==> config.mk <==
export PLATFORM = asap7
export DESIGN_NAME = epd_output_sequencer
export DESIGN_NICKNAME = d
export VERILOG_FILES = /design/src/rtl/epd_output_sequencer.sv
export SDC_FILE = /design/constraint.sdc
export NUM_CORES = 1
export LEC_CHECK = 0
export BUFFER_PORTS_ARGS = -buffer_cell BUFx2_ASAP7_75t_R
export CAP_MARGIN = 20
export CORE_MARGIN = 1.2
export CORE_UTILIZATION = 65
export CORNER = BC
export CTS_CLUSTER_SIZE = 24
export DETAILED_ROUTE_END_ITERATION = 16
export GPL_ROUTABILITY_DRIVEN = 0
export PLACE_DENSITY = 0.87
export SYNTH_ARGS = -nofsm -noshare
export SYNTH_HDL_FRONTEND = slang
export SYNTH_SLANG_ARGS = --single-unit
==> constraint.sdc <==
# times in ps, capacitances in fF
create_clock -name clk -period 507 [get_ports clk]
set_input_delay 101.4 -clock clk [delete_from_list [all_inputs] [get_ports clk]]
set_output_delay 101.4 -clock clk [all_outputs]
set_load 2 [all_outputs]
==> src/rtl/epd_output_sequencer.sv <==
// EPD output sequencer: packs 2-bit drive codes into source bytes and sequences
// source/gate driver timing for one frame per start. Optional: EPD_MIRROR_EN.
module epd_output_sequencer #(
    parameter int LINE_BYTES = 400,
    parameter int V_ACTIVE   = 1200,
    parameter int HBLANK     = 16,
    parameter int VS_CYCLES  = 8,
    parameter int V_TAIL     = 2
) (
    input  logic       clk,
    input  logic       rstn,
    input  logic       start,
    input  logic [7:0] pix_data,
    input  logic       pix_valid,
    output logic       pix_ready,
    output logic [7:0] epd_sd,
    output logic       epd_sdclk,
    output logic       epd_sdle,
    output logic       epd_sdoe,
    output logic       epd_sdce_n,
    output logic       epd_gdclk,
    output logic       epd_gdsp,
    output logic       epd_gdoe,
    output logic       busy,
    output logic       frame_done
);
    localparam int BW = (LINE_BYTES > 1) ? $clog2(LINE_BYTES) : 1;
    localparam int LW = $clog2(V_ACTIVE + V_TAIL + 1);
    localparam logic [BW-1:0] BYTE_LAST = BW'(LINE_BYTES - 1);
    localparam logic [7:0]    VS_LAST   = 8'(VS_CYCLES - 1);
    localparam logic [7:0]    VS_HALF   = 8'(VS_CYCLES / 2);
    localparam logic [7:0]    HB_LAST   = 8'(HBLANK - 1);
    localparam logic [LW-1:0] LINES_ACT = LW'(V_ACTIVE);
    localparam logic [LW-1:0] LINES_ALL = LW'(V_ACTIVE + V_TAIL);

    typedef enum logic [2:0] {
        S_IDLE, S_VSYNC, S_SHIFT, S_LATCH, S_GATE, S_TAIL, S_DONE
    } state_t;

    state_t        state;
    logic [BW-1:0] byte_cnt;
    logic [LW-1:0] line_cnt;
    logic [LW-1:0] line_nxt;
    logic [7:0]    ph_cnt;
    logic          phase_b;
    logic [7:0]    sd_next;

    // The panel may be mounted with reversed source direction.
    always_comb begin
`ifdef EPD_MIRROR_EN
        sd_next = {pix_data[1:0], pix_data[3:2], pix_data[5:4], pix_data[7:6]};
`else
        sd_next = pix_data;
`endif
    end

    assign line_nxt = line_cnt + LW'(1);

    always_ff @(posedge clk or negedge rstn) begin
        if (!rstn) begin
            state      <= S_IDLE;
            byte_cnt   <= '0;
            line_cnt   <= '0;
            ph_cnt     <= '0;
            phase_b    <= 1'b0;
            pix_ready  <= 1'b0;
            epd_sd     <= '0;
            epd_sdclk  <= 1'b0;
            epd_sdle   <= 1'b0;
            epd_sdoe   <= 1'b0;
            epd_sdce_n <= 1'b1;
            epd_gdclk  <= 1'b0;
            epd_gdsp   <= 1'b0;
            epd_gdoe   <= 1'b0;
            busy       <= 1'b0;
            frame_done <= 1'b0;
        end else begin
            case (state)
                S_IDLE: if (start) begin
                    state    <= S_VSYNC;
                    busy     <= 1'b1;
                    epd_gdsp <= 1'b1;
                    epd_sdoe <= 1'b1;
                    epd_gdoe <= 1'b1;
                    ph_cnt   <= '0;
                end
                S_VSYNC: if (ph_cnt == VS_LAST) begin
                    state      <= S_SHIFT;
                    epd_gdsp   <= 1'b0;
                    epd_gdclk  <= 1'b0;
                    line_cnt   <= '0;
                    byte_cnt   <= '0;
                    phase_b    <= 1'b0;
                    pix_ready  <= 1'b1;
                    epd_sdce_n <= 1'b0;
                end else begin
                    ph_cnt    <= ph_cnt + 8'd1;
                    epd_gdclk <= (ph_cnt + 8'd1) >= VS_HALF;
                end
                // Tail lines share the shift timing but never stall and never consume input.
                S_SHIFT, S_TAIL: if (!phase_b) begin
                    if (state == S_TAIL || pix_valid) begin
                        if (state == S_SHIFT) epd_sd <= sd_next;
                        epd_sdclk <= 1'b1;
                        pix_ready <= 1'b0;
                        phase_b   <= 1'b1;
                    end
                end else begin
                    epd_sdclk <= 1'b0;
                    phase_b   <= 1'b0;
                    if (byte_cnt == BYTE_LAST) begin
                        byte_cnt   <= '0;
                        state      <= S_LATCH;
                        epd_sdle   <= 1'b1;
                        epd_sdce_n <= 1'b1;
                    end else begin
                        byte_cnt  <= byte_cnt + BW'(1);
                        pix_ready <= (state == S_SHIFT);
                    end
                end
                S_LATCH: begin
                    state     <= S_GATE;
                    epd_sdle  <= 1'b0;
                    epd_gdclk <= 1'b1;
                    ph_cnt    <= '0;
                end
                S_GATE: if (ph_cnt == HB_LAST) begin
                    epd_gdclk <= 1'b0;
                    line_cnt  <= line_nxt;
                    if (line_nxt < LINES_ACT) begin
                        state      <= S_SHIFT;
                        pix_ready  <= 1'b1;
                        epd_sdce_n <= 1'b0;
                    end else if (line_nxt < LINES_ALL) begin
                        state      <= S_TAIL;
                        epd_sdce_n <= 1'b0;
                        epd_sd     <= '0;
                    end else begin
                        state      <= S_DONE;
                        epd_sdoe   <= 1'b0;
                        epd_gdoe   <= 1'b0;
                        epd_sd     <= '0;
                        frame_done <= 1'b1;
                    end
                end else begin
                    ph_cnt <= ph_cnt + 8'd1;
                end
                S_DONE: begin
                    state      <= S_IDLE;
                    frame_done <= 1'b0;
                    busy       <= 1'b0;
                end
                default: state <= S_IDLE;
            endcase
        end
    end
endmodule

==> asap7_excerpts/config.mk <==
# From asap7/config.mk (excerpt)
# The design's config.mk overrides what is set with ?=.
export DONT_USE_CELLS          = *x1p*_ASAP7* *xp*_ASAP7*
export DONT_USE_CELLS          += SDF* ICG*
export PLACE_DENSITY ?= 0.60
export MIN_ROUTING_LAYER       ?= M2
export MIN_CLK_ROUTING_LAYER   ?= M4
export MAX_ROUTING_LAYER       ?= M7
==> asap7_excerpts/tech.lef <==
# From asap7/lef/asap7_tech_1x_201209.lef (excerpt)
LAYER M2
  TYPE ROUTING ;
  DIRECTION HORIZONTAL ;
  WIDTH 0.018 ;
  PITCH 0.045 0.036 ;
END M2
LAYER M3
  TYPE ROUTING ;
  DIRECTION VERTICAL ;
  PITCH 0.036 ;
  WIDTH 0.018 ;
END M3
LAYER M4
  TYPE ROUTING ;
  DIRECTION HORIZONTAL ;
  PITCH 0.048 ;
  WIDTH 0.024 ;
END M4
LAYER M5
  TYPE ROUTING ;
  DIRECTION VERTICAL ;
  PITCH 0.048 ;
  WIDTH 0.024 ;
END M5
LAYER M6
  TYPE ROUTING ;
  DIRECTION HORIZONTAL ;
  PITCH 0.064 ;
  WIDTH 0.032 ;
END M6
LAYER M7
  TYPE ROUTING ;
  DIRECTION VERTICAL ;
  PITCH 0.064 ;
  WIDTH 0.032 ;
  TYPE ROUTING ;
  DIRECTION VERTICAL ;
END M7
# From asap7/lef/asap7sc7p5t_28_R_1x_220121a.lef (excerpt)
SITE asap7sc7p5t
  CLASS CORE ;
  SIZE 0.054 BY 0.270 ;
END asap7sc7p5t
==> asap7_excerpts/setRC.tcl <==
# From asap7/setRC.tcl (excerpt)
# Resistance in kohm and capacitance in fF, per um of wire. Final timing uses extracted values instead.
set_layer_rc -layer M2 -resistance 4.62311E-02 -capacitance 1.84542E-01
set_layer_rc -layer M3 -resistance 3.63251E-02 -capacitance 1.53955E-01
set_layer_rc -layer M4 -resistance 2.03083E-02 -capacitance 1.89434E-01
set_layer_rc -layer M5 -resistance 1.93005E-02 -capacitance 1.71593E-01
set_layer_rc -layer M6 -resistance 1.18619E-02 -capacitance 1.76146E-01
set_layer_rc -layer M7 -resistance 1.25311E-02 -capacitance 1.47030E-01
set_wire_rc -signal -resistance 3.23151E-02 -capacitance 1.73323E-01
set_wire_rc -clock -resistance 5.13971E-02 -capacitance 1.44549E-01
==> asap7_excerpts/cells.lib <==
/* Parts of the Liberty data used for synthesis and timing (excerpt, values as in the source). It
   holds, for a selection of cell families, the type with the most total area after synthesis of the
   first run. Some cells of the worst setup path after synthesis of the first run are included.
   Delay tables are given for some arcs of that path, cut to the rows and columns near its slews and
   loads. Of an arc's conditions, only those that set its delay on the path are kept. All files have
   the units and conditions of the first. Everything else is left out. */
/* asap7/lib/NLDM/asap7sc7p5t_AO_RVT_FF_nldm_211120.lib.gz */
library (asap7sc7p5t_AO_RVT_FF_nldm_211120) {
  delay_model : table_lookup;
  capacitive_load_unit (1,ff);
  leakage_power_unit : "1pW";
  time_unit : "1ps";
  voltage_unit : "1V";
  input_threshold_pct_fall : 50;
  input_threshold_pct_rise : 50;
  nom_temperature : 0;
  nom_voltage : 0.77;
  output_threshold_pct_fall : 50;
  output_threshold_pct_rise : 50;
  slew_lower_threshold_pct_fall : 10;
  slew_lower_threshold_pct_rise : 10;
  slew_upper_threshold_pct_fall : 90;
  slew_upper_threshold_pct_rise : 90;
  operating_conditions (PVT_0P77V_0C) {
    process : 1;
    temperature : 0;
    voltage : 0.77;
  }
  cell (AO21x1_ASAP7_75t_R) {
    area : 0.08748;
    leakage_power () {
      value : 82.0151;
    }
    pin (Y) {
      direction : output;
      function : "(A1 * A2) + (B)";
    }
    pin (A1) {
      direction : input;
      capacitance : 0.620008;
      rise_capacitance : 0.620008;
      fall_capacitance : 0.611597;
    }
    pin (A2) {
      direction : input;
      capacitance : 0.634173;
      rise_capacitance : 0.634173;
      fall_capacitance : 0.634001;
    }
    pin (B) {
      direction : input;
      capacitance : 0.634463;
      rise_capacitance : 0.626818;
      fall_capacitance : 0.634463;
    }
  }
}
/* asap7/lib/NLDM/asap7sc7p5t_INVBUF_RVT_FF_nldm_220122.lib.gz */
library (asap7sc7p5t_INVBUF_RVT_FF_nldm_211120) {
  lu_table_template (delay_template_7x7_x1) {
    variable_1 : input_net_transition;
    variable_2 : total_output_net_capacitance;
  }
  cell (BUFx3_ASAP7_75t_R) {
    area : 0.08748;
    pin (Y) {
      direction : output;
      function : "A";
      timing () {
        related_pin : "A";
        timing_sense : positive_unate;
        timing_type : combinational;
        cell_fall (delay_template_7x7_x1) {
          index_1 ("5, 10");
          index_2 ("5.76, 11.52");
          values ( \
            "16.5021, 21.2998", \
            "18.1104, 22.91" \
          );
        }
      }
    }
    pin (A) {
      direction : input;
      capacitance : 0.693513;
      rise_capacitance : 0.693366;
      fall_capacitance : 0.693513;
    }
  }
  cell (INVx1_ASAP7_75t_R) {
    area : 0.04374;
    pin (Y) {
      direction : output;
      function : "!A";
      timing () {
        related_pin : "A";
        timing_sense : negative_unate;
        timing_type : combinational;
        cell_fall (delay_template_7x7_x1) {
          index_1 ("20, 40");
          index_2 ("1.44, 2.88, 5.76, 11.52");
          values ( \
            "10.1602, 14.3589, 21.2492, 34.4354", \
            "13.0167, 18.6943, 27.2499, 40.9069" \
          );
        }
      }
    }
    pin (A) {
      direction : input;
      capacitance : 0.683716;
      rise_capacitance : 0.683678;
      fall_capacitance : 0.683716;
    }
  }
}
/* asap7/lib/NLDM/asap7sc7p5t_OA_RVT_FF_nldm_211120.lib.gz */
library (asap7sc7p5t_OA_RVT_FF_nldm_211120) {
  lu_table_template (delay_template_7x7_x1) {
    variable_1 : input_net_transition;
    variable_2 : total_output_net_capacitance;
  }
  cell (OA211x2_ASAP7_75t_R) {
    area : 0.11664;
    pin (Y) {
      direction : output;
      function : "(A1 * B * C) + (A2 * B * C)";
      timing () {
        related_pin : "B";
        timing_sense : positive_unate;
        timing_type : combinational;
        when : "(A1 * A2 * C)";
        cell_fall (delay_template_7x7_x1) {
          index_1 ("10, 20");
          index_2 ("1.44, 2.88, 5.76");
          values ( \
            "27.1545, 30.0301, 34.6137", \
            "30.2822, 33.1619, 37.7473" \
          );
        }
      }
    }
    pin (A1) {
      direction : input;
      capacitance : 0.541166;
      rise_capacitance : 0.536639;
      fall_capacitance : 0.541166;
    }
    pin (A2) {
      direction : input;
      capacitance : 0.570419;
      rise_capacitance : 0.570067;
      fall_capacitance : 0.570419;
    }
    pin (B) {
      direction : input;
      capacitance : 0.437017;
      rise_capacitance : 0.437017;
      fall_capacitance : 0.430291;
    }
    pin (C) {
      direction : input;
      capacitance : 0.447261;
      rise_capacitance : 0.447261;
      fall_capacitance : 0.439142;
    }
  }
  cell (OA21x2_ASAP7_75t_R) {
    area : 0.10206;
    leakage_power () {
      value : 118.393;
    }
    pin (Y) {
      direction : output;
      function : "(A1 * B) + (A2 * B)";
    }
    pin (A1) {
      direction : input;
      capacitance : 0.618357;
      rise_capacitance : 0.61012;
      fall_capacitance : 0.618357;
    }
    pin (A2) {
      direction : input;
      capacitance : 0.64849;
      rise_capacitance : 0.64849;
      fall_capacitance : 0.648421;
    }
    pin (B) {
      direction : input;
      capacitance : 0.636321;
      rise_capacitance : 0.636321;
      fall_capacitance : 0.629252;
    }
  }
}
/* asap7/lib/NLDM/asap7sc7p5t_SIMPLE_RVT_FF_nldm_211120.lib.gz */
library (asap7sc7p5t_SIMPLE_RVT_FF_nldm_250407) {
  lu_table_template (delay_template_7x7) {
    variable_1 : input_net_transition;
    variable_2 : total_output_net_capacitance;
  }
  cell (NAND2x1_ASAP7_75t_R) {
    area : 0.08748;
    cell_leakage_power : 73.0228;
    leakage_power () {
      value : 73.0228;
    }
    pin (Y) {
      direction : output;
      function : "(!A) + (!B)";
    }
    pin (A) {
      direction : input;
      capacitance : 1.07898;
      rise_capacitance : 1.07898;
      fall_capacitance : 1.04531;
    }
    pin (B) {
      direction : input;
      capacitance : 1.08055;
      rise_capacitance : 1.07894;
      fall_capacitance : 1.08055;
    }
  }
  cell (NAND3x2_ASAP7_75t_R) {
    area : 0.2916;
    pin (Y) {
      direction : output;
      function : "(!A) + (!B) + (!C)";
      timing () {
        related_pin : "B";
        timing_sense : negative_unate;
        timing_type : combinational;
        cell_rise (delay_template_7x7) {
          index_1 ("10, 20");
          index_2 ("1.44, 2.88, 5.76, 11.52");
          values ( \
            "11.0239, 13.1191, 17.1879, 25.0688", \
            "14.1097, 16.4455, 20.5428, 28.4469" \
          );
        }
      }
    }
    pin (A) {
      direction : input;
      capacitance : 2.8911;
      rise_capacitance : 2.88096;
      fall_capacitance : 2.8911;
    }
    pin (B) {
      direction : input;
      capacitance : 2.82094;
      rise_capacitance : 2.82094;
      fall_capacitance : 2.73117;
    }
    pin (C) {
      direction : input;
      capacitance : 2.6173;
      rise_capacitance : 2.6173;
      fall_capacitance : 2.52003;
    }
  }
  cell (OR3x2_ASAP7_75t_R) {
    area : 0.10206;
    pin (Y) {
      direction : output;
      function : "(A) + (B) + (C)";
      timing () {
        related_pin : "C";
        timing_sense : positive_unate;
        timing_type : combinational;
        cell_fall (delay_template_7x7) {
          index_1 ("10, 20, 40");
          index_2 ("2.88, 5.76, 11.52");
          values ( \
            "28.2422, 32.9567, 40.8896", \
            "29.9376, 34.6591, 42.5824", \
            "32.9546, 37.7433, 45.7129" \
          );
        }
      }
    }
    pin (A) {
      direction : input;
      capacitance : 0.654571;
      rise_capacitance : 0.654571;
      fall_capacitance : 0.653536;
    }
    pin (B) {
      direction : input;
      capacitance : 0.613134;
      rise_capacitance : 0.601292;
      fall_capacitance : 0.613134;
    }
    pin (C) {
      direction : input;
      capacitance : 0.643408;
      rise_capacitance : 0.630368;
      fall_capacitance : 0.643408;
    }
  }
}
/* asap7/lib/NLDM/asap7sc7p5t_SEQ_RVT_FF_nldm_220123.lib */
library (asap7sc7p5t_SEQ_RVT_FF_nldm_220123) {
  cell (DFFASRHQNx1_ASAP7_75t_R) {
    area : 0.37908;
    leakage_power () {
      value : 190.671;
    }
    pin (QN) {
      direction : output;
      function : "IQN";
    }
    pin (CLK) {
      direction : input;
      capacitance : 0.503152;
      rise_capacitance : 0.503152;
      fall_capacitance : 0.502958;
    }
    pin (D) {
      direction : input;
      capacitance : 0.623429;
      rise_capacitance : 0.623429;
      fall_capacitance : 0.620511;
    }
    pin (RESETN) {
      direction : input;
      capacitance : 0.802909;
      rise_capacitance : 0.802909;
      fall_capacitance : 0.800303;
    }
    pin (SETN) {
      direction : input;
      capacitance : 1.16446;
      rise_capacitance : 1.16211;
      fall_capacitance : 1.16446;
    }
    ff (IQN,IQNN) {
      clear : "!SETN";
      clocked_on : "CLK";
      next_state : "!D";
      preset : "!RESETN";
    }
  }
}
# After elaboration in Yosys (flattened, before gate mapping)
# Index checks and enable logic that the tools add are counted.
# op_classes
addsub	3
magnitude_cmp	3
n_eq_ne	25
n_mux	59
reduce_logical	30
# op_table
op	n
two-way mux 8 bit	8
one-hot mux 8 bit (4 select lines)	1
two-way mux 9 bit	3
!= test 2 bit, second input constant	13
two-way mux 1 bit	25
< comparator 11 bit, second input constant	2
two-way mux 11 bit	2
one-hot mux 11 bit (2 select lines)	1
two-way mux 3 bit	6
one-hot mux 9 bit (2 select lines)	1
AND reduction 6 bit	3
nonzero test 2 bit	9
one-hot mux 8 bit (2 select lines)	1
one-hot mux 3 bit (5 select lines)	1
one-hot mux 1 bit (2 select lines)	6
AND reduction 3 bit	4
adder 11 x 1 -> 11 bit, second input constant	1
AND reduction 5 bit	2
adder 9 x 1 -> 9 bit, second input constant	1
equality test 3 bit, second input constant	3
equality test 9 bit, second input constant	1
!= test 3 bit, second input constant	3
one-hot mux 1 bit (3 select lines)	3
adder 8 x 1 -> 8 bit, second input constant	1
other kinds (13)	19
# word_totals
reg_bits	49
wordCells	135

# Logic depth before layout (Yosys ltp)
# Gate-level depths: netlist of the first run.
# depth
depth_word	6
ltp_mapped	9
depth_no_buf	6

# Worst setup path before layout of the first run
# No wires, ideal clock.
# synth_path
path_kind	reg-to-reg
startpoint	reg state[1]
endpoint	reg epd_sd[0]
arrival_time_ps	213.3
slack_ps	278.7
stages_incl_launch_ff	9
path_cell_list	DFFASRHQNx1 -> INVx1 -> OR3x2 -> AO21x1 -> BUFx4f -> OA211x2 -> BUFx3 -> NAND3x2 -> AO32x1
# synth_via
elab_chain_cells	4
elab_cells_between_ends	13
# synth_rtl
item	line_no	source
from (decl)	40	state_t state;
from (signal assigned)	61	state <= S_IDLE;
from (signal assigned)	80	state <= S_VSYNC;
from (signal assigned)	88	state <= S_SHIFT;
equality test 3 bit / equality test 3 x 2 -> 1 bit (equally long branches)	78, 102, 103	
OR reduction 2 bit / logical OR 1 bit (equally long branches)	78, 102	
!= test 2 bit (no line) / nonzero test 2 bit (equally long branches)	-	
AND reduction 6 bit (no line)	-	
to (signal assigned)	103	if (state == S_SHIFT) epd_sd <= sd_next;
to (decl)	16	output logic [7:0] epd_sd,
# Several ways; a longest one is shown, not always the timed one.
# A chain may end at the register's enable or synchronous reset.

# Worst setup path in the final report of the first run
# layout_path
startpoint	reg state[1]
endpoint	reg epd_sd[1]
# Same word-level chain as after synthesis.

# The excerpt's cells in the synthesized netlist of the first run
# synth_cell_usage
cell	n	total_area_um2
DFFASRHQNx1	49	18.575
AO21x1	34	2.974
OA21x2	27	2.756
NAND2x1	19	1.662
INVx1	37	1.618
OA211x2	5	0.583
BUFx3	4	0.350
NAND3x2	1	0.292
OR3x2	1	0.102
types not in the excerpt (26)	161	16.548
total	338	45.460

# Worst setup path after synthesis of the first run, arc by arc
# No wires, ideal clock.
# synth_launch
path_kind	reg-to-reg
launch_clock_arrival_ps	0.0
# synth_arcs
cell	arc	edges	input_slew_ps	load_fF	arc_delay_ps	t_out_ps
DFFASRHQNx1	CLK->QN	rise->rise	0.0	3.05	45.3	45.3
INVx1	A->Y	rise->fall	28.4	2.91	16.3	61.6
OR3x2	C->Y	fall->fall	20.4	4.46	32.6	94.2
AO21x1	A2->Y	fall->fall	18.1	1.09	18.1	112.3
BUFx4f	A->Y	fall->fall	9.5	8.22	18.1	130.4
OA211x2	B->Y	fall->fall	13.5	0.69	26.8	157.2
BUFx3	A->Y	fall->fall	9.4	6.84	18.8	176.0
NAND3x2	B->Y	fall->rise	14.5	3.88	16.0	192.0
AO32x1	B1->Y	rise->rise	23.3	0.62	21.3	213.3
# synth_capture
arrival_time_ps	213.3
required_ps	492.1
slack_ps	278.7

==> impl_metrics.ini, run 1 <==
[min_path]
hold_depth = 1
min_from = frame_done
hold_path_class = reg2reg
min_to = frame_done

[clocking]
clock_sinks = 49
cts_setup_buffers = 0
cts_tree = built
clkLatencyLatePin_ps = 43
cts_inserted_buffers = 5
root_buffer = BUFx2
path_clk_slew_ps = 33
ctsLongestPathBuffers = 2
htreeDepth = 2
ctsResizeCount = 0
postCtsHoldBufs = 0

[worst_setup_path]
reg2regPathDepth = 6
arrival_ps = 350
reg2reg_to = epd_sd[1]
endpoint_kind = register
required_ps = 536
critPathKind = reg2reg
r2r_setup_slack_ps = 186
cp_max_fo = 14
cp-start-kind = register
reg2reg_from = state[1]

[detailed_routing]
vias = 3393
dr.pass1.iters = 4
drt-initial-drc-count = 54
vias_per_cell = 7.31
wl_um = 809
drcViolationCount = 0
wl_per_cell_um = 1.74
antenna_left = 0

[layout]
fill_cells = 356
final_cell_mix = DFFASRHQNx1, TIEHIx1, INVx1, BUFx2, AO21x1
antennaDiodeCount = 0
drive_above_1_share_pct = 25.5
nNetsFinal = 415
fin_util_pct = 74.9
area_delta_synth_final_pct = 11.0

[timing]
clock_skew_ps = 4.90
maxSlewViolCount = 0
rsz0062_at_grt = false
slew_headroom_pct = 49.2
report.final.hold_viol_count = 0
worstMarginPinSlew_ps = 163
fin_setup_tns_ps = 0
setup_viol = 0
finalCritPeriodShare_pct = 63.4
clock.fmax_mhz = 3110
fin_crit_ps = 321

[synthesis]
yosys_warnings = 1
yosysTopAreaCellShare_pct = 40.9
async_reset_ff_share_pct = 100
synth_area_leader_cell = DFFASRHQNx1
netlist_instances = 338
syn_area_um2 = 45.5
avgSynthCellArea_um2 = 0.134
synth.area.top_cells = DFFASRHQNx1, AO21x1, OA21x2
synth_seq_cells = 49
yosysUniqueCellTypes = 35
yosysSeqAreaShare_pct = 40.9
synthFlopType = DFFASRHQNx1

[floorplan]
dieArea_um2 = 116
die_w_um = 10.8
initial_core_util_pct = 67.5
die-height_um = 10.8
ioPinCount = 30
row_count = 30
core_area_um2 = 67.4

[grt]
gr-usage-m3_pct = 18.3
grt_pass1_vias = 2988
grt_usage_pct = 8.95
gr-max-usage-layer = M2
grt_start_max_net_pins = 50
grt_pass1_wl_um = 1360
grt_overflow_total = 0
m2_usage_pct = 21.2
use_m4_pct = 1.75

[pwr]
power_leakage_uw = 0.0254
ir_worst_vdd_v = 0.00186
cellPowerDensity_mw_per_mm2 = 7280

[place]
dpl.hpwl_um = 595
port_buffers = 29

[flow_run]
drv_cap = 0

[outcome]
outcome = finished clean
-- worst max path at each step --
stage	from	to	slack, ps	cells after the start
2_1_floorplan	state[1]	epd_sd[0]	279	8
3_3_place_gp	state[1]	epd_sd[0]	203	6
3_5_place_dp	state[1]	epd_sd[5]	197	6
4_1_cts	state[1]	epd_sd[1]	191	6
5_1_grt	state[1]	epd_sd[5]	179	6
6_report	state[1]	epd_sd[1]	186	6
-- kinds of logic (layout without fill, tap and decap cells) --
group                     Yosys count  in the layout  synth area share (%)
and+or+nand+nor                   115            115                  23.9
buffers and inverters              56             74                  7.15
DFF                                49             49                  40.9
xor gates and xnor gates            2              2                 0.706
other                               1             49                0.0962
AOI/OAI and AO/OA                 115            115                  27.3
-- report_power, final --
group	leakage (µW)	switching [µW]	internal, µW
combinational	0.0196	69.4	61.8
clock	0.000462	46.2	26.0
sequential	0.00531	21.5	143
total	0.0254	137	231
-- registers in the layout (all words and copies together) (netlist names) --
signal      flops
line_cnt       11
byte_cnt        9
epd_sd          8
ph_cnt          8
state           3
busy            1
epd_gdclk       1
epd_gdoe        1
epd_gdsp        1
epd_sdce_n      1
epd_sdclk       1
epd_sdle        1
frame_done      1
phase_b         1
pix_ready       1
-- metrics by stage --
| stage | total power [µW] | hold slack (ps) | cell area (µm²) | cells | setup slack [ps] |
|---|---|---|---|---|---|
| 2_1_floorplan | 272 | 37.0 | 47.6 | 386 | 279 |
| 3_3_place_gp | 296 | 37.9 | 49.8 | 456 | 203 |
| 3_5_place_dp | 299 | 38.5 | 49.8 | 456 | 197 |
| 4_1_cts | 369 | 38.8 | 50.5 | 464 | 191 |
| 5_1_grt | 381 | 39.8 | 50.5 | 464 | 179 |
| 6_report | 368 | 38.6 | 50.5 | 464 | 186 |
-- synth_stat cells (2+ instances only) --
cell,instances
AO21x1,34
AND3x1,12
AOI21x1,4
OA21x2,27
AND2x2,16
OR4x1,11
AOI211x1,2
OR2x2,11
AO32x1,15
OAI21x1,21
AOI22x1,2
OR3x1,17
BUFx3,4
DFFASRHQNx1,49
NAND2x1,19
NOR3x1,2
AND4x1,6
BUFx6f,2
OA211x2,5
BUFx2,12
OR5x1,4
INVx1,37
NOR2x1,14
-- critical path, stage by stage (launching register included) --
cell	delay (ps)
DFFASRHQNx1	76
INVx1	51
OR3x2	40
AO21x1	39
OA211x2	51
NAND3x2	22
AO32x1	25
-- cell type report --
class / instances / area (µm²) / share of cell area, %
inverter: 37 / 1.62 / 3.21
timing repair buffer: 29 / 2.11 / 4.19
clock buffer: 7 / 0.612 / 1.21
sequential: 49 / 18.6 / 36.8
clock inverter: 1 / 0.0729 / 0.144
multi-input combinational: 232 / 23.6 / 46.7
tie: 49 / 2.14 / 4.25
tap: 60 / 1.75 / 3.47
-- layer usage --
metal	wire length, µm	part of all wire, %	vias to the layer above
M2	296	37	1830
M5	22	2.7	0
M7	0	0	-
M4	75	9.3	31
M1	-	-	1277
M3	414	51	255
M6	0	0	0
No activity file was read; power rests on OpenSTA's default activity.
==> run 2, diff against run 1 <==
- CORE_UTILIZATION: 65 -> 60
- PLACE_DENSITY: 0.87 -> 0.82
- clock period: 507 -> 320 ps (I/O delays scaled with it)
==> impl_metrics.ini, run 2 (synthesis results as in run 1) <==
[timing]
setup_viol = 0
slew_headroom_pct = 51.2
clock.fmax_mhz = 3690
clock_skew_ps = 4.89
fin_crit_ps = 271
finalCritPeriodShare_pct = 84.6
hold_ws_ps = 30.8
rsz0062_at_grt = false
report.final.hold_viol_count = 0
worstMarginPinSlew_ps = 156
fin_setup_tns_ps = 0
maxSlewViolCount = 0

[layout]
final_cell_mix = DFFASRHQNx1, TIEHIx1, INVx1, BUFx2, AO21x1
antennaDiodeCount = 0
fin_cells = 469
nNetsFinal = 418
largest_reg_flops = 11
drive_above_1_share_pct = 26.0
top_register = line_cnt
fill_cells = 388
area_delta_synth_final_pct = 11.6
largestRegisters = line_cnt (11), byte_cnt (9)

[worst_setup_path]
cp_max_fo = 13
cp_cell_sequence = INVx1 -> OR3x2 -> AO21x1 -> OA211x2 -> NAND3x2 -> AO32x1
cp_top_family = compound AO/OA/AOI/OAI gates
cp_slowest_cell = OA211x2
arrival_ps = 300
required_ps = 349
endpoint_kind = register
cp_num_buf_inv = 1
cpPeakStageDelay_ps = 50
cp-start-kind = register
critPathKind = reg2reg

[grt]
grt_pass1_wl_um = 1400
grt_overflow_total = 0
grt_start_max_net_pins = 50
grt_pass1_vias = 2952
grt_usage_pct = 8.41

[pwr]
power_leakage_uw = 0.0257
ir_worst_vdd_v = 0.00352
cellPowerDensity_mw_per_mm2 = 11300

[clocking]
cts_inserted_buffers = 5
cts_setup_buffers = 0
cts_tree = built
clkLatencyLatePin_ps = 43
root_buffer = BUFx2
htreeDepth = 2
clock_sinks = 49
ctsLongestPathBuffers = 2
postCtsHoldBufs = 0
ctsResizeCount = 0
path_clk_slew_ps = 36

[floorplan]
ioPinCount = 30
die-height_um = 11.1
die_w_um = 11.1
core_area_um2 = 72.3
row_count = 31
dieArea_um2 = 123
initial_core_util_pct = 62.9

[detailed_routing]
drcViolationCount = 0
dr.pass1.iters = 3
antenna_left = 0
vias = 3360
wl_per_cell_um = 1.76
drt-initial-drc-count = 73
wl_um = 826
vias_per_cell = 7.16

[place]
dp.cells = 461
dpl.hpwl_um = 610
port_buffers = 29

[flow_run]
drv_cap = 0

[min_path]
hold_path_class = in2reg

[outcome]
outcome = finished clean
==> run 2: changes by cell type in the layout (fill, tap and decap cells not counted), sizes merged <==
cell | previous run | this run
BUF | 36 | 38
INV | 38 | 39
==> run 2: area by class of cell <==
type | instances | area [µm²] | share of cell area (%)
clock buffer | 6 | 0.437 | 0.862
clock inverter | 2 | 0.175 | 0.345
inverter | 37 | 1.62 | 3.19
multi-input combinational | 232 | 23.6 | 46.5
sequential | 49 | 18.6 | 36.6
tap | 62 | 1.81 | 3.56
tie | 49 | 2.14 | 4.23
timing repair buffer | 32 | 2.38 | 4.69
==> run 2: power breakdown <==
part	leakage, µW	internal (µW)	total (µW)	switching (µW)
Clock	0.000391	29.9	108	78.0
Sequential	0.00531	226	259	33.0
Combinational	0.0200	97.8	207	109
Total	0.0257	354	574	220
==> run 2: final timing paths <==
path,start,to,slack [ps],cells past startpoint
setup / recovery,state[1],epd_sd[4],49,6
hold / removal,pix_data[1],epd_sd[1],31,2
setup reg to reg,state[1],epd_sd[4],49,6
hold reg to reg,frame_done,frame_done,39,1
max in group asynchronous,rstn,epd_sdce_n,212,1
min in group asynchronous,rstn,byte_cnt[8],49,1
==> run 2: stage by stage <==
step | worst slack (ps) | utilization [%] | power (µW) | cell area [µm²]
global placement | 60.4 | 69.3 | 470 | 50.1
detailed placement | 55.8 | 69.3 | 473 | 50.1
CTS | 48.7 | 70.1 | 577 | 50.7
finish | 49.3 | 70.1 | 574 | 50.7
floorplan | 91.7 | - | 430 | 47.6
global route | 39.5 | 70.1 | 595 | 50.7
==> run 2: per-layer routing <==
layer	vias to the layer above	wire length, µm	GRT usage (%)
M7	-	0	0
M6	0	0	0
M5	0	20	1.96
M4	22	67	1.73
M3	195	420	16.8
M2	1860	316	20.5
M1	1283	-	-
==> run 2: worst register-to-register path, delay by kind of cell, from the launching register on <==
family | cells | stage delay, ps
AO/OA/AOI/OAI | 3 | 114
buffers and inverters | 1 | 34
AND/OR/NAND/NOR | 2 | 62
flip-flops | 1 | 48
==> run 3, diff against run 2 <==
- CORE_UTILIZATION: 60 -> 54
- PLACE_DENSITY: 0.82 -> 0.78
- clock period: 320 -> 240 ps (I/O delays scaled with it)
==> impl_metrics.ini, run 3 (synthesis results as in run 1) <==
[detailed_routing]
antenna_left = 0
drcViolationCount = 0
vias_per_cell = 6.96
dr_wl_m4_um = 75
vias = 3501
wl_um = 878
drt-initial-drc-count = 85
dr.pass1.iters = 2
wl_m3_um = 458
wl_m2_um = 329
wl_per_cell_um = 1.75

[grt]
grt_pass1_wl_um = 1460
grt_pass1_vias = 3179
grt_usage_pct = 8.01
grt_start_max_net_pins = 32
grt_overflow_total = 0

[clocking]
cts_tree = built
cts_inserted_buffers = 5
postCtsHoldBufs = 0
ctsLongestPathBuffers = 2
clkLatencyLatePin_ps = 42
root_buffer = BUFx2
path_clk_slew_ps = 32
clock_sinks = 49
htreeDepth = 2

[timing]
setup_viol = 0
slew_headroom_pct = 67.2
setup_ws_ps = 7.24
hold_ws_ps = 16.6
maxSlewViolCount = 0
fin_setup_tns_ps = 0
worstMarginPinSlew_ps = 105
rsz0062_at_grt = false
clock_skew_ps = 4.30
finalCritPeriodShare_pct = 97.0
report.final.hold_viol_count = 0
fin_crit_ps = 233
clock.fmax_mhz = 4300

[layout]
drive_above_1_share_pct = 31.4
final_cell_mix = DFFASRHQNx1, TIEHIx1, INVx1, AO21x1, BUFx2
largest_reg_flops = 11
largestRegisters = line_cnt (11), byte_cnt (9)
nNetsFinal = 449
fill_cells = 450
area_delta_synth_final_pct = 18.1
fin_util_pct = 66.0
antennaDiodeCount = 0
top_register = line_cnt

[min_path]
min_to = epd_sd[4]
min_from = pix_data[4]
hold_depth = 2
hold_path_class = in2reg

[worst_setup_path]
r2r_setup_slack_ps = 7
critPathKind = reg2reg
reg2reg_from = line_cnt[2]
cp_max_fo = 7
endpoint_kind = register
reg2regPathDepth = 6
cp-startpoint = line_cnt[2]
cp-start-kind = register
arrival_ps = 261
required_ps = 269
reg2reg_to = frame_done

[flow_run]
drv_cap = 0

[pwr]
cellPowerDensity_mw_per_mm2 = 14700
ir_worst_vdd_v = 0.00615
power_leakage_uw = 0.0301

[place]
pre_cts_ws_ps = 11.3
port_buffers = 29
dpl.hpwl_um = 656

[floorplan]
ioPinCount = 30
die-height_um = 11.6
die_w_um = 11.6
core_area_um2 = 81.3
initial_core_util_pct = 55.9
row_count = 33
dieArea_um2 = 134

[outcome]
outcome = finished clean
## run 3: area by class of cell
cell class | instances | area (µm²) | share of cell area, %
Inverter | 37 | 1.62 | 3.01
Timing Repair Buffer | 63 | 5.15 | 9.59
Clock buffer | 6 | 0.598 | 1.11
Multi-Input combinational cell | 232 | 23.6 | 44.0
Clock inverter | 1 | 0.0729 | 0.136
Tie cell | 49 | 2.14 | 3.99
Sequential cell | 49 | 18.6 | 34.6
Tap cell | 66 | 1.92 | 3.59
## run 3: repair_timing
action,4_1_cts,5_1_grt
hold endpoints to repair,0,0
setup buffers,0,0
resized for setup,0,1
setup endpoints to repair,0,1
## run 3: how the worst max path moves through the flow
stage | slack, ps | cells past startpoint | end
3_5_place_dp | 11 | 6 | frame_done
3_3_place_gp | 13 | 6 | frame_done
6_report | 7 | 6 | frame_done
4_1_cts | 5 | 6 | frame_done
5_1_grt | 3 | 6 | frame_done
2_1_floorplan | 12 | 8 | epd_sd[0]
## run 3: worst max-delay path, stage by stage, from the launching register on
cell and delay [ps]:
DFFASRHQNx1 58, OR4x2 46, OA21x2 20, OR4x1 26, OA211x2 28, OR4x1 33
OAI21x1 7
## run 3: layer usage
layer / part of all wire, % / vias to the layer above / GRT usage, %
M3: 52 / 180 / 17.0
M7: 0 / - / 0
M1: - / 1344 / -
M5: 1.7 / 0 / 1.43
M6: 0 / 0 / 0
M2: 37 / 1957 / 18.6
M4: 8.5 / 20 / 1.83
## run 3: per-stage QoR
stage,total power (µW),cells,cell area [µm²]
floorplan,574,386,47.6
global placement,636,496,53.0
detailed placement,641,496,53.0
CTS,793,503,53.7
global route,818,503,53.7
finish,791,503,53.7
## run 3: power breakdown
group          switching [µW]  internal [µW]
sequential               39.3            301
combinational             153            139
clock                    98.7           59.4
